[src/rtl/pipe_ctrl.sv]
// Purpose : hazard, forwarding, branch-flush and halt control for a 5-stage in-order pipeline.
// Latency : stall/flush/bubble/fwd_sel are combinational in the same cycle; hlt and retired are registered.
// Backpres: stall holds PC and IF/ID; bubble injects a NOP into ID/EX; flush kills IF/ID on a taken branch.
//
// Ports:
//   clk, rst_n                  clock, asynchronous active-low reset
//   id_valid/id_hlt/id_we/id_ld ID-stage instruction flags
//   id_rd/id_src0/id_src1       ID-stage register addresses
//   id_use0/id_use1             ID instruction reads src0/src1
//   ex_br_taken                 branch in EX resolved taken
//   stall/flush/bubble          pipeline control
//   fwd_sel0/fwd_sel1           EX operand source: 00 RF, 01 EX/MEM, 10 MEM/WB
//   hlt                         processor halted
//   retired                     count of instructions reaching WB (wraps)
module pipe_ctrl #(
   parameter int RA       = 4,
   parameter int CNT_W    = 16,
   parameter int ZERO_REG = 1
) (
   input  logic             clk,
   input  logic             rst_n,
   input  logic             id_valid,
   input  logic             id_hlt,
   input  logic             id_we,
   input  logic             id_ld,
   input  logic [RA-1:0]    id_rd,
   input  logic [RA-1:0]    id_src0,
   input  logic [RA-1:0]    id_src1,
   input  logic             id_use0,
   input  logic             id_use1,
   input  logic             ex_br_taken,
   output logic             stall,
   output logic             flush,
   output logic             bubble,
   output logic [1:0]       fwd_sel0,
   output logic [1:0]       fwd_sel1,
   output logic             hlt,
   output logic [CNT_W-1:0] retired
);

   typedef struct packed {
      logic          v;
      logic          we;
      logic          ld;
      logic [RA-1:0] rd;
      logic [RA-1:0] src0;
      logic [RA-1:0] src1;
      logic          use0;
      logic          use1;
   } stage_t;

   typedef enum logic [1:0] {
      S_RUN    = 2'd0,
      S_DRAIN  = 2'd1,
      S_HALTED = 2'd2
   } state_t;

   state_t           r_state;
   logic [2:0]       r_drain_cnt;
   logic             r_hlt;
   stage_t           r_ex;
   stage_t           r_mem;
   stage_t           r_wb;
   logic [CNT_W-1:0] r_retired;

   stage_t w_id;
   logic   w_run;
   logic   w_load_use;
   logic   w_flush;
   logic   w_lu_stall;
   logic   w_halt_go;
   logic   w_stall;
   logic   w_bubble;
   logic   w_unused_wb;

   // A stage produces register a only if it is a live writer; r0 never
   // counts when it is hardwired to zero.
   function automatic logic f_match(input stage_t s, input logic [RA-1:0] a);
      return s.v && s.we && (s.rd == a) && !((ZERO_REG != 0) && (s.rd == '0));
   endfunction

   // MEM is the younger producer, so it wins over WB.
   function automatic logic [1:0] f_fwd(input logic use_n, input logic [RA-1:0] src);
      if (use_n && f_match(r_mem, src))
         return 2'b01;
      else if (f_match(r_wb, src))
         return 2'b10;
      else
         return 2'b00;
   endfunction

   always_comb begin
      w_id      = '0;
      w_id.v    = id_valid;
      w_id.we   = id_we;
      w_id.ld   = id_ld;
      w_id.rd   = id_rd;
      w_id.src0 = id_src0;
      w_id.src1 = id_src1;
      w_id.use0 = id_use0;
      w_id.use1 = id_use1;
   end

   assign w_run      = (r_state == S_RUN);
   assign w_load_use = id_valid && r_ex.ld &&
                       ((id_use0 && f_match(r_ex, id_src0)) ||
                        (id_use1 && f_match(r_ex, id_src1)));
   // A taken branch kills whatever sits in ID, so it pre-empts a load-use stall
   // and discards a halt waiting there.
   assign w_flush    = w_run && ex_br_taken;
   assign w_lu_stall = w_run && w_load_use && !ex_br_taken;
   assign w_halt_go  = w_run && id_valid && id_hlt && !ex_br_taken && !w_load_use;
   // Once draining or halted the front end is frozen and only NOPs enter EX.
   assign w_stall    = w_lu_stall || !w_run;
   assign w_bubble   = w_flush || w_lu_stall || w_halt_go || !w_run;

   // Control outputs are forced low while reset is held, whatever ID presents.
   assign stall    = rst_n && w_stall;
   assign flush    = rst_n && w_flush;
   assign bubble   = rst_n && w_bubble;
   assign fwd_sel0 = f_fwd(r_ex.use0, r_ex.src0);
   assign fwd_sel1 = f_fwd(r_ex.use1, r_ex.src1);
   assign hlt      = r_hlt;
   assign retired  = r_retired;

   // WB operand fields are kept so the shadow mirrors the real pipeline; only
   // v/we/rd are consulted there.
   assign w_unused_wb = ^{r_wb.ld, r_wb.src0, r_wb.src1, r_wb.use0, r_wb.use1};

   always_ff @(posedge clk or negedge rst_n) begin
      if (!rst_n) begin
         r_ex  <= '0;
         r_mem <= '0;
         r_wb  <= '0;
      end else begin
         r_wb   <= r_mem;
         r_mem  <= r_ex;
         r_ex   <= w_id;
         r_ex.v <= id_valid && !w_bubble;
      end
   end

   // Counting WB occupancy freezes the count naturally once the pipe drains.
   always_ff @(posedge clk or negedge rst_n) begin
      if (!rst_n)
         r_retired <= '0;
      else if (r_wb.v)
         r_retired <= r_retired + CNT_W'(1);
   end

   always_ff @(posedge clk or negedge rst_n) begin
      if (!rst_n) begin
         r_state     <= S_RUN;
         r_drain_cnt <= 3'd0;
         r_hlt       <= 1'b0;
      end else begin
         case (r_state)
            S_RUN: begin
               if (w_halt_go) begin
                  r_state     <= S_DRAIN;
                  r_drain_cnt <= 3'd0;
               end
            end
            S_DRAIN: begin
               // Three drain cycles flush the EX, MEM and WB shadows.
               if (r_drain_cnt == 3'd2) begin
                  r_state <= S_HALTED;
                  r_hlt   <= 1'b1;
               end else begin
                  r_drain_cnt <= r_drain_cnt + 3'd1;
               end
            end
            S_HALTED: begin
               r_state <= S_HALTED;
               r_hlt   <= 1'b1;
            end
            default: begin
               r_state     <= S_RUN;
               r_drain_cnt <= 3'd0;
               r_hlt       <= 1'b0;
            end
         endcase
      end
   end

endmodule

[config.mk]
export PLATFORM = ihp-sg13g2
export DESIGN_NAME = pipe_ctrl
export DESIGN_NICKNAME = d
export VERILOG_FILES = /design/src/rtl/pipe_ctrl.sv
export SDC_FILE = /design/constraint.sdc
export NUM_CORES = 1
export LEC_CHECK = 0
export ABC_AREA = 1
export BUFFER_PORTS_ARGS = -buffer_cell sg13g2_buf_2
export CORE_MARGIN = 22
export CORE_UTILIZATION = 40
export DETAILED_ROUTE_END_ITERATION = 12
export GPL_TIMING_DRIVEN = 1
export PLACE_DENSITY = 0.61
export SLEW_MARGIN = 20
export SYNTH_ARGS = -nofsm -noshare
export SYNTH_HDL_FRONTEND = slang
export SYNTH_SLANG_ARGS = --single-unit
[constraint.sdc]
create_clock -name clk -period 1.8 [get_ports clk]
set_input_delay 0.54 -clock clk [delete_from_list [all_inputs] [get_ports clk]]
set_output_delay 0.54 -clock clk [all_outputs]
set_load 0.02 [all_outputs]
==> out/results.tsv, run 1 <==
stage	metric	value	unit
critical_path	delay-heaviest family, CP	simple AND/OR/NAND/NOR gates	
timing	RSZ-0062 raised after global routing	true	
critical_path	Worst Path Max Fanout	3	
die	die area	20300	µm²
timing	Worst-Margin Slew	0.293	ns
placement	dpl hpwl	4.90	mm
finish	Cell Count, Final, Fillers Out	284	
critical_path	CP Capture Type	output port	
timing	Setup-failing EPs final	2	
finish	# diodes	0	
finish	nets@finish	302	
finish	commonest non-fill, non-tap cell in the layout	dfrbpq_1	
route	post-route ant nets	0	
timing	Final Hold Fails	0	
route	DR DRC count	0	
critical_path	Worst EP required	1.26	ns
global_route	initial antenna violation count	0	
finish	share of layout cells above drive strength 1	25.0	%
cts	Root Buffer	buf_4	
route	first drt pass iteration count	4	
critical_path	WS Path Type	in2out	
global_route	first-pass GRT wire length	10.4	mm
route	vias	1543	
synthesis	Yosys reg bits	51	
route	WL/cell	23.9	µm
cts	worst-skew pair later-pin latency	0.23	ns
run_status	run status	finished, violations left	
synthesis	Syn. warnings	1	
synthesis	register area share after synthesis	64.5	%
finish	fillers	522	
timing	Fin Setup TNS	-0.0202	ns
synthesis	Synth Area per Inst	19.8	µm²
synthesis	Yosys top cell area share	64.5	%
route	DR iter-0 viols	101	
cts	CTS tree	done	
synthesis	Synth area leaders	dfrbpq_1, xnor2_1, inv_1, nand2_1, nand4_1	
synthesis	Synth Instances	196	
finish	area of the multi-input gates	1260	µm²
critical_path	worst-path cell chain	buf_2 -> xnor2_1 -> nand4_1 -> o21ai_1 -> nand2_2 -> nand4_1 -> and2_1 -> buf_8	
critical_path	CP max stage cell	nand4_1	
die	initial core utilization	41.8	%
timing	Hold Slack	0.223	ns
cts	H-Tree Depth	3	
global_route	gr usage total	4.82	%
cts	Clock Tree Buf Depth	2	
timing	Final Cycle Share	101	%
synthesis	Mapped Nets	217	
finish	post-layout util	52.3	%
timing	max-fanout violation count	0	
die	core outline area	9250	µm²
timing	Slew HR	88.3	%
critical_path	Startpoint Class	input port	
die	row count	25	
placement	IO buf count	44	
timing	setup ws final	-0.0136	ns
critical_path	worst stage delay on the critical path	0.13	ns
placement	pre-CTS setup slack	-0.0246	ns
finish	Area Overhead vs Synth	25.1	%
synthesis	post-synthesis cell area	3870	µm²
cts	CTS buffer count	9	
finish	cell area after layout	4840	µm²
run_status	failing checks	setup timing	
global_route	GRT Residual Overflow	0	
synthesis	Synth cell types	20	
cts	clk slew on worst S/H paths	0.05	ns
power_and_ir_drop	Pleak	302	nW
global_route	largest net degree at the start of global routing	9	
die	tapcell count	0	
min_path	Worst Hold Class	reg2reg	
critical_path	Worst EP arrival	1.27	ns
timing	fin crit period	1.81	ns
critical_path	Most common cell on crit path	nand4_1	
cts	Sink Count	51	
power_and_ir_drop	Tot Pwr	2.06	mW
critical_path	Bufs and invs on worst path	2	
finish	FF+latch area	2500	µm²
die	chip width	142	µm
global_route	vias in the first global route	1641	
placement	Area after DPL	4350	µm²
finish	most frequent cells in the layout	dfrbpq_1, buf_2, inv_1	
timing	Slew Viols, Final	0	
die	num ports	45	
power_and_ir_drop	Worst VDD drop	4.67	mV
timing	fmax	551	MHz
synthesis	cell type with the largest total area after synthesis	dfrbpq_1	
timing	setup skew after layout	0.00590	ns
die	die height	142	µm
placement	GP Congestion	0.514	
placement	Placed Cells	251	
run	max_cap viols	0	
cts	Post-CTS Hold Buffers	0	
power_and_ir_drop	Power Density	426	nW/µm²
route	Via density	5.43	
route	Total Wirelength	6.78	mm
==> final cells by class <==
class | instances | share of cell area [%]
Inverter | 29 | 3.33
Timing Repair Buffer | 74 | 15.8
Clock inverter | 5 | 0.562
Sequential cell | 51 | 51.6
Clock buffer | 9 | 2.70
Multi-Input combinational cell | 116 | 26.0
==> where the power goes <==
part,switching [mW],internal (mW),total [mW]
clock,0.239,0.193,0.432
sequential,0.0166,1.53,1.54
combinational,0.0397,0.0491,0.0888
==> sequential cells by signal (all words and copies together) (netlist names) <==
name,cells
r_wb,6
hlt,1
r_state,2
retired,16
r_ex,17
r_drain_cnt,3
r_mem,6
==> final timing paths <==
kind	from	end	slack (ns)	cells past startpoint
worst min register to register	r_ex[15]$_DFF_PN0_	r_mem[15]$_DFF_PN0_	0.22	0
max in group asynchronous	rst_n	r_ex[5]$_DFF_PN0_	0.49	4
min in group asynchronous	rst_n	r_ex[10]$_DFF_PN0_	0.69	2
worst max-delay path	id_src0[2]	bubble	-0.01	8
worst max register to register	r_ex[13]$_DFF_PN0_	r_ex[16]$_DFF_PN0_	0.10	19
worst min-delay path	r_ex[15]$_DFF_PN0_	r_mem[15]$_DFF_PN0_	0.22	0
==> cells in the mapped netlist (all sizes together) <==
cell type  number
nand2b          2
a21oi           8
xor2            6
nor2b           4
a21o            1
nor3            7
nand3b          3
a22oi           4
inv            29
and2            2
dfrbpq         51
nor2           11
nand2          20
o21ai           8
nor4            5
nand3           7
xnor2          20
nand4           8
==> kinds of logic after synthesis <==
family / Yosys count / synth area share [%]
simple gates: 69 / 16.4
flops: 51 / 64.5
buf+inv: 29 / 4.08
xor+xnor: 26 / 9.75
compound gates: 21 / 5.20
==> layer usage <==
| metal | vias to the layer above | global-route usage, % | routed length (µm) |
|---|---|---|---|
| Metal1 | 858 | - | - |
| Metal5 | - | 0 | 0 |
| Metal3 | 24 | 6.80 | 2690 |
| Metal2 | 661 | 13.2 | 3960 |
| Metal4 | 0 | 0.164 | 132 |
==> timing repair <==
action | 4_1_cts | 5_1_grt
setup buffers | 22 | 2
pin swaps | 7 | 3
gates resized for setup | 10 | 12
endpoints found under the hold margin | 0 | 0
gates cloned | 0 | 0
endpoints found under the setup margin | 1 | 7
No activity file was read; power rests on OpenSTA's default activity.
==> inputs of run 2 (changes only) <==
CELL_PAD_IN_SITES_DETAIL_PLACEMENT = 0   (was default)
CELL_PAD_IN_SITES_GLOBAL_PLACEMENT = 1   (was default)
CORE_UTILIZATION = 44   (was 40)
PLACE_DENSITY = 0.8   (was 0.61)
==> run 2 against run 1 <==
Against the previous run: the run now ends clean; cell area is 3.9% lower; clock power hardly changed; via count is 3.8% lower; first-iteration DRC count is 19% lower; non-clock buffer count is 15 lower; total power is 0.28% lower; sequential power hardly changed; critical path depth is 1 higher.
==> out/results.tsv, run 2 (same netlist as run 1, synthesis figures left out) <==
stage	metric	value	unit	change
power_and_ir_drop	Pleak	262	nW	was 302 nW
route	first drt pass iteration count	4		unchanged
route	WL/cell	22.8	µm	was 23.9 µm
timing	Slew HR	90.3	%	was 88.3%
finish	Largest register FFs	17		unchanged
cts	clk slew on worst S/H paths	0.04	ns	was 0.05 ns
min_path	Worst Hold Class	reg2reg		unchanged
critical_path	CP Capture Type	output port		unchanged
cts	CTS tree	done		unchanged
critical_path	delay-heaviest family, CP	simple AND/OR/NAND/NOR gates		unchanged
die	die area	19000	µm²	was 20300 µm²
die	chip width	138	µm	was 142 µm
critical_path	worst stage delay on the critical path	0.12	ns	was 0.13 ns
timing	Final Hold Fails	0		unchanged
run	max_cap viols	0		unchanged
critical_path	WS Path Type	in2out		unchanged
finish	Area Overhead vs Synth	20.2	%	was 25.1%
finish	cell area after layout	4650	µm²	was 4840 µm²
finish	largest register by flop count	r_ex		unchanged
timing	max-fanout violation count	0		unchanged
placement	IO buf count	44		unchanged
cts	Post-CTS Hold Buffers	0		unchanged
route	Total Wirelength	6.14	mm	was 6.78 mm
timing	fmax	562	MHz	was 551 MHz
critical_path	Worst Path Max Fanout	3		unchanged
die	die height	138	µm	was 142 µm
route	DR iter-0 viols	82		was 101
run_status	run status	complete, no violations		was finished, violations left
placement	GP Congestion	0.506		was 0.514
global_route	largest net degree at the start of global routing	9		unchanged
global_route	initial antenna violation count	0		unchanged
critical_path	worst-path cell chain	buf_16 -> o21ai_1 -> a21oi_1 -> nand4_1 -> o21ai_1 -> nand2_2 -> nand4_1 -> and2_2 -> buf_8		was buf_2 -> xnor2_1 -> nand4_1 -> o21ai_1 -> nand2_2 -> nand4_1 -> and2_1 -> buf_8
global_route	gr usage total	4.75	%	was 4.82%
cts	H-Tree Depth	3		unchanged
route	vias	1485		was 1543
die	row count	24		was 25
timing	Hold Slack	0.209	ns	was 0.223 ns
critical_path	Startpoint Class	input port		unchanged
cts	Clock Tree Buf Depth	2		unchanged
timing	RSZ-0062 raised after global routing	true		unchanged
timing	setup skew after layout	0.00425	ns	was 0.00590 ns
critical_path	Worst EP arrival	1.24	ns	was 1.27 ns
placement	dpl hpwl	4.77	mm	was 4.90 mm
finish	fillers	475		was 522
timing	Worst-Margin Slew	0.242	ns	was 0.293 ns
global_route	GRT Residual Overflow	0		unchanged
cts	Sink Count	51		unchanged
route	DR DRC count	0		unchanged
power_and_ir_drop	Power Density	442	nW/µm²	was 426 nW/µm²
power_and_ir_drop	Worst VDD drop	2.58	mV	was 4.67 mV
timing	Setup-failing EPs final	0		was 2
die	initial core utilization	45.6	%	was 41.8%
die	core outline area	8490	µm²	was 9250 µm²
die	num ports	45		unchanged
global_route	first-pass GRT wire length	10.1	mm	was 10.4 mm
finish	share of layout cells above drive strength 1	23.0	%	was 25.0%
route	wl on Metal2	3.60	mm	was 3.96 mm
die	tapcell count	0		unchanged
cts	CTS buffer count	9		unchanged
finish	most frequent cells in the layout	dfrbpq_1, buf_2, inv_1		unchanged
finish	nets@finish	287		was 302
route	Via density	5.52		was 5.43
cts	Root Buffer	buf_4		unchanged
critical_path	Worst EP required	1.26	ns	about the same
route	Metal3 WL post-DR	2.51	mm	was 2.69 mm
route	post-route ant nets	0		unchanged
critical_path	CP max stage cell	and2_2		was nand4_1
route	Metal4 WL	26	µm	was 132 µm
placement	Area after DPL	4340	µm²	was 4350 µm²
timing	fin crit period	1.78	ns	was 1.81 ns
timing	Final Cycle Share	98.8	%	was 101%
cts	worst-skew pair later-pin latency	0.23	ns	about the same
timing	Slew Viols, Final	0		unchanged
critical_path	Bufs and invs on worst path	2		unchanged
global_route	vias in the first global route	1598		was 1641
finish	commonest non-fill, non-tap cell in the layout	dfrbpq_1		unchanged
finish	# diodes	0		unchanged
[run 2: area by class of cell]
| cell class | count | area, µm² | share of cell area [%] |
|---|---|---|---|
| Clock buffer | 9 | 131 | 2.81 |
| Timing Repair Buffer | 59 | 602 | 12.9 |
| Sequential cell | 51 | 2500 | 53.7 |
| Inverter | 29 | 158 | 3.39 |
| Multi-Input combinational cell | 116 | 1240 | 26.6 |
| Clock inverter | 5 | 27.2 | 0.585 |
[run 2: timing repair]
item / CTS / global route
pin swaps: 4 / 3
setup endpoints to repair: 1 / 4
gates resized for setup: 6 / 4
setup buffers: 3 / 2
[run 2: routing by layer]
layer | vias up | track usage [%] | part of all wire [%]
Metal5 | - | 0 | 0
Metal4 | 0 | 0 | 0.42
Metal3 | 11 | 6.89 | 41
Metal2 | 644 | 12.9 | 59
Metal1 | 830 | - | -
[run 2: where the power goes]
| group | switching [mW] | internal [mW] |
|---|---|---|
| logic | 0.0386 | 0.0443 |
| registers | 0.0161 | 1.53 |
| clock network | 0.240 | 0.193 |
| total | 0.295 | 1.76 |
[run 2: worst paths after layout]
path                                              from                       to  slack [ns]  depth (start not counted)
min in group asynchronous                        rst_n       r_ex[13]$_DFF_PN0_        0.69                          2
max in group asynchronous                        rst_n   retired[4]$_DFFE_PN0P_        0.64                          4
worst max register to register  retired[0]$_DFFE_PN0P_  retired[14]$_DFFE_PN0P_        0.27                          9
worst min-delay path                r_ex[16]$_DFF_PN0_      r_mem[16]$_DFF_PN0_        0.21                          0
worst max-delay path                        id_src0[3]                   bubble        0.02                          9
worst min register to register      r_ex[16]$_DFF_PN0_      r_mem[16]$_DFF_PN0_        0.21                          0
[run 2: per-stage QoR]
step | worst slack (ns) | TNS [ns] | power [mW] | util [%] | std cells
after CTS | -0.0123 | -0.0123 | 2.06 | 54.3 | 267
after global placement | -0.0202 | -0.0202 | 1.63 | 51.2 | 250
after detailed placement | -0.0205 | -0.0205 | 1.63 | 51.2 | 250
after floorplan | 0.193 | 0 | 1.59 | - | 196
after global routing | -0.0523 | -0.0995 | 2.13 | 54.8 | 269
final | 0.0221 | 0 | 2.06 | 54.8 | 269
==> inputs of run 3 (changes only) <==
CAP_MARGIN = 0   (was default)
SETUP_SLACK_MARGIN = 0.15   (was default)
==> run 3 against run 2 <==
Against the previous run: final cell count grew 2.6%; register-to-register slack gained 0.05 ns; cell area grew 2.5%; sequential share of layout area shrank 1.0 points; clock power is essentially flat; hold slack is essentially flat; critical path depth is the same; routed wire length grew 2.5%; highest routed layer unchanged.
==> out/results.tsv, run 3 (same netlist as run 1, synthesis figures left out) <==
stage	metric	value	unit	change
die	die height	138	µm	unchanged
timing	setup skew after layout	0.00391	ns	was 0.00425 ns
die	chip width	138	µm	unchanged
die	num ports	45		unchanged
timing	Final Hold Fails	0		unchanged
power_and_ir_drop	Pleak	258	nW	was 262 nW
route	vias	1515		was 1485
critical_path	CP Capture Type	output port		unchanged
critical_path	WS Path Type	in2out		unchanged
global_route	largest net degree at the start of global routing	9		unchanged
run_status	run status	complete, no violations		unchanged
timing	Slew HR	90.9	%	was 90.3%
route	wl on Metal2	3.69	mm	was 3.60 mm
finish	most frequent cells in the layout	dfrbpq_1, buf_2, inv_1		unchanged
cts	H-Tree Depth	3		unchanged
global_route	gr usage total	4.78	%	was 4.75%
timing	Slew Viols, Final	0		unchanged
placement	Placed Cells	250		unchanged
route	Top Layer Used	Metal4		unchanged
timing	max-fanout violation count	0		unchanged
route	post-route ant nets	0		unchanged
timing	fmax	564	MHz	was 562 MHz
timing	Worst-Margin Slew	0.229	ns	was 0.242 ns
route	Metal3 WL post-DR	2.57	mm	was 2.51 mm
cts	Post-CTS Hold Buffers	0		unchanged
critical_path	Worst Path Max Fanout	3		unchanged
timing	Fin Setup TNS	0	ns	unchanged
critical_path	Worst EP required	1.26	ns	about the same
cts	CTS tree	done		unchanged
global_route	initial antenna violation count	0		unchanged
route	WL/cell	22.8	µm	about the same
finish	Area Overhead vs Synth	23.2	%	was 20.2%
critical_path	Startpoint Class	input port		unchanged
die	tapcell count	0		unchanged
route	Metal4 WL	31	µm	was 26 µm
timing	setup ws final	0.0272	ns	was 0.0221 ns
finish	Largest register FFs	17		unchanged
cts	clk slew on worst S/H paths	0.04	ns	about the same
power_and_ir_drop	Power Density	434	nW/µm²	was 442 nW/µm²
cts	Sink Count	51		unchanged
run	max_cap viols	0		unchanged
cts	CTS buffer count	9		unchanged
finish	post-layout util	56.2	%	was 54.8%
power_and_ir_drop	Worst VDD drop	3.61	mV	was 2.58 mV
finish	commonest non-fill, non-tap cell in the layout	dfrbpq_1		unchanged
global_route	vias in the first global route	1613		was 1598
min_path	Worst Hold Class	reg2reg		unchanged
placement	pre-CTS setup slack	-0.0205	ns	unchanged
route	DR iter-0 viols	86		was 82
route	DR DRC count	0		unchanged
timing	RSZ-0062 raised after global routing	true		unchanged
timing	fin crit period	1.77	ns	was 1.78 ns
timing	Setup-failing EPs final	0		unchanged
cts	worst-skew pair later-pin latency	0.23	ns	about the same
placement	IO buf count	44		unchanged
die	initial core utilization	45.6	%	unchanged
die	die area	19000	µm²	unchanged
timing	Final Cycle Share	98.5	%	was 98.8%
cts	Clock Tree Buf Depth	2		unchanged
die	row count	24		unchanged
critical_path	Worst EP arrival	1.23	ns	was 1.24 ns
finish	share of layout cells above drive strength 1	28.3	%	was 23.0%
route	Total Wirelength	6.29	mm	was 6.14 mm
placement	GP Congestion	0.506		unchanged
route	first drt pass iteration count	4		unchanged
die	core outline area	8490	µm²	unchanged
power_and_ir_drop	Tot Pwr	2.07	mW	was 2.06 mW
route	Via density	5.49		was 5.52
placement	dpl hpwl	4.77	mm	unchanged
global_route	GRT Residual Overflow	0		unchanged
finish	nets@finish	294		was 287
finish	largest register by flop count	r_ex		unchanged
cts	Root Buffer	buf_4		unchanged
finish	Cell Count, Final, Fillers Out	276		was 269
global_route	first-pass GRT wire length	10.2	mm	was 10.1 mm
finish	# diodes	0		unchanged
## run 3: cell type report
cell class	instances	area, µm²
Clock buffer	9	131
Clock inverter	5	27.2
Fill cell	458	3720
Inverter	29	161
Multi-Input combinational cell	116	1280
Sequential cell	51	2510
Timing Repair Buffer	66	662
## run 3: worst paths after layout
kind | startpoint | end | slack (ns) | depth (start not counted)
min reg2reg | r_ex[16]$_DFF_PN0_ | r_mem[16]$_DFF_PN0_ | 0.21 | 0
min | r_ex[16]$_DFF_PN0_ | r_mem[16]$_DFF_PN0_ | 0.21 | 0
max | id_src0[3] | bubble | 0.03 | 9
max reg2reg | retired[0]$_DFFE_PN0P_ | retired[15]$_DFFE_PN0P_ | 0.32 | 8
min in group asynchronous | rst_n | r_ex[11]$_DFF_PN0_ | 0.69 | 2
max in group asynchronous | rst_n | retired[4]$_DFFE_PN0P_ | 0.63 | 4
## run 3: repair_timing
action                                  CTS  global route
endpoints found under the setup margin    4             9
pin swaps                                 7            13
gates resized for setup                  14            11
setup buffers                             5             7
## run 3: routing by layer
layer | track usage, % | vias up
Metal2 | 12.9 | 667
Metal4 | 0 | 0
Metal3 | 6.95 | 7
Metal1 | - | 841
Metal5 | 0 | -
## run 3: through the flow
step	hold slack, ns	cell area, µm²
floorplan	0.193	3870
global placement	0.197	4340
detailed placement	0.196	4340
CTS	0.209	4680
global route	0.214	4770
finish	0.209	4770
## run 3: worst max-delay path: stages
cell	delay (ns)
buf_16	0.05
o21ai_1	0.05
a21oi_1	0.07
nand4_1	0.11
o21ai_1	0.08
nand2_2	0.08
nand4_1	0.06
and2_2	0.12
buf_8	0.08
## run 3: where the power goes
group	internal [mW]	switching (mW)
clock network	0.193	0.241
registers	1.53	0.0159
logic	0.0474	0.0425
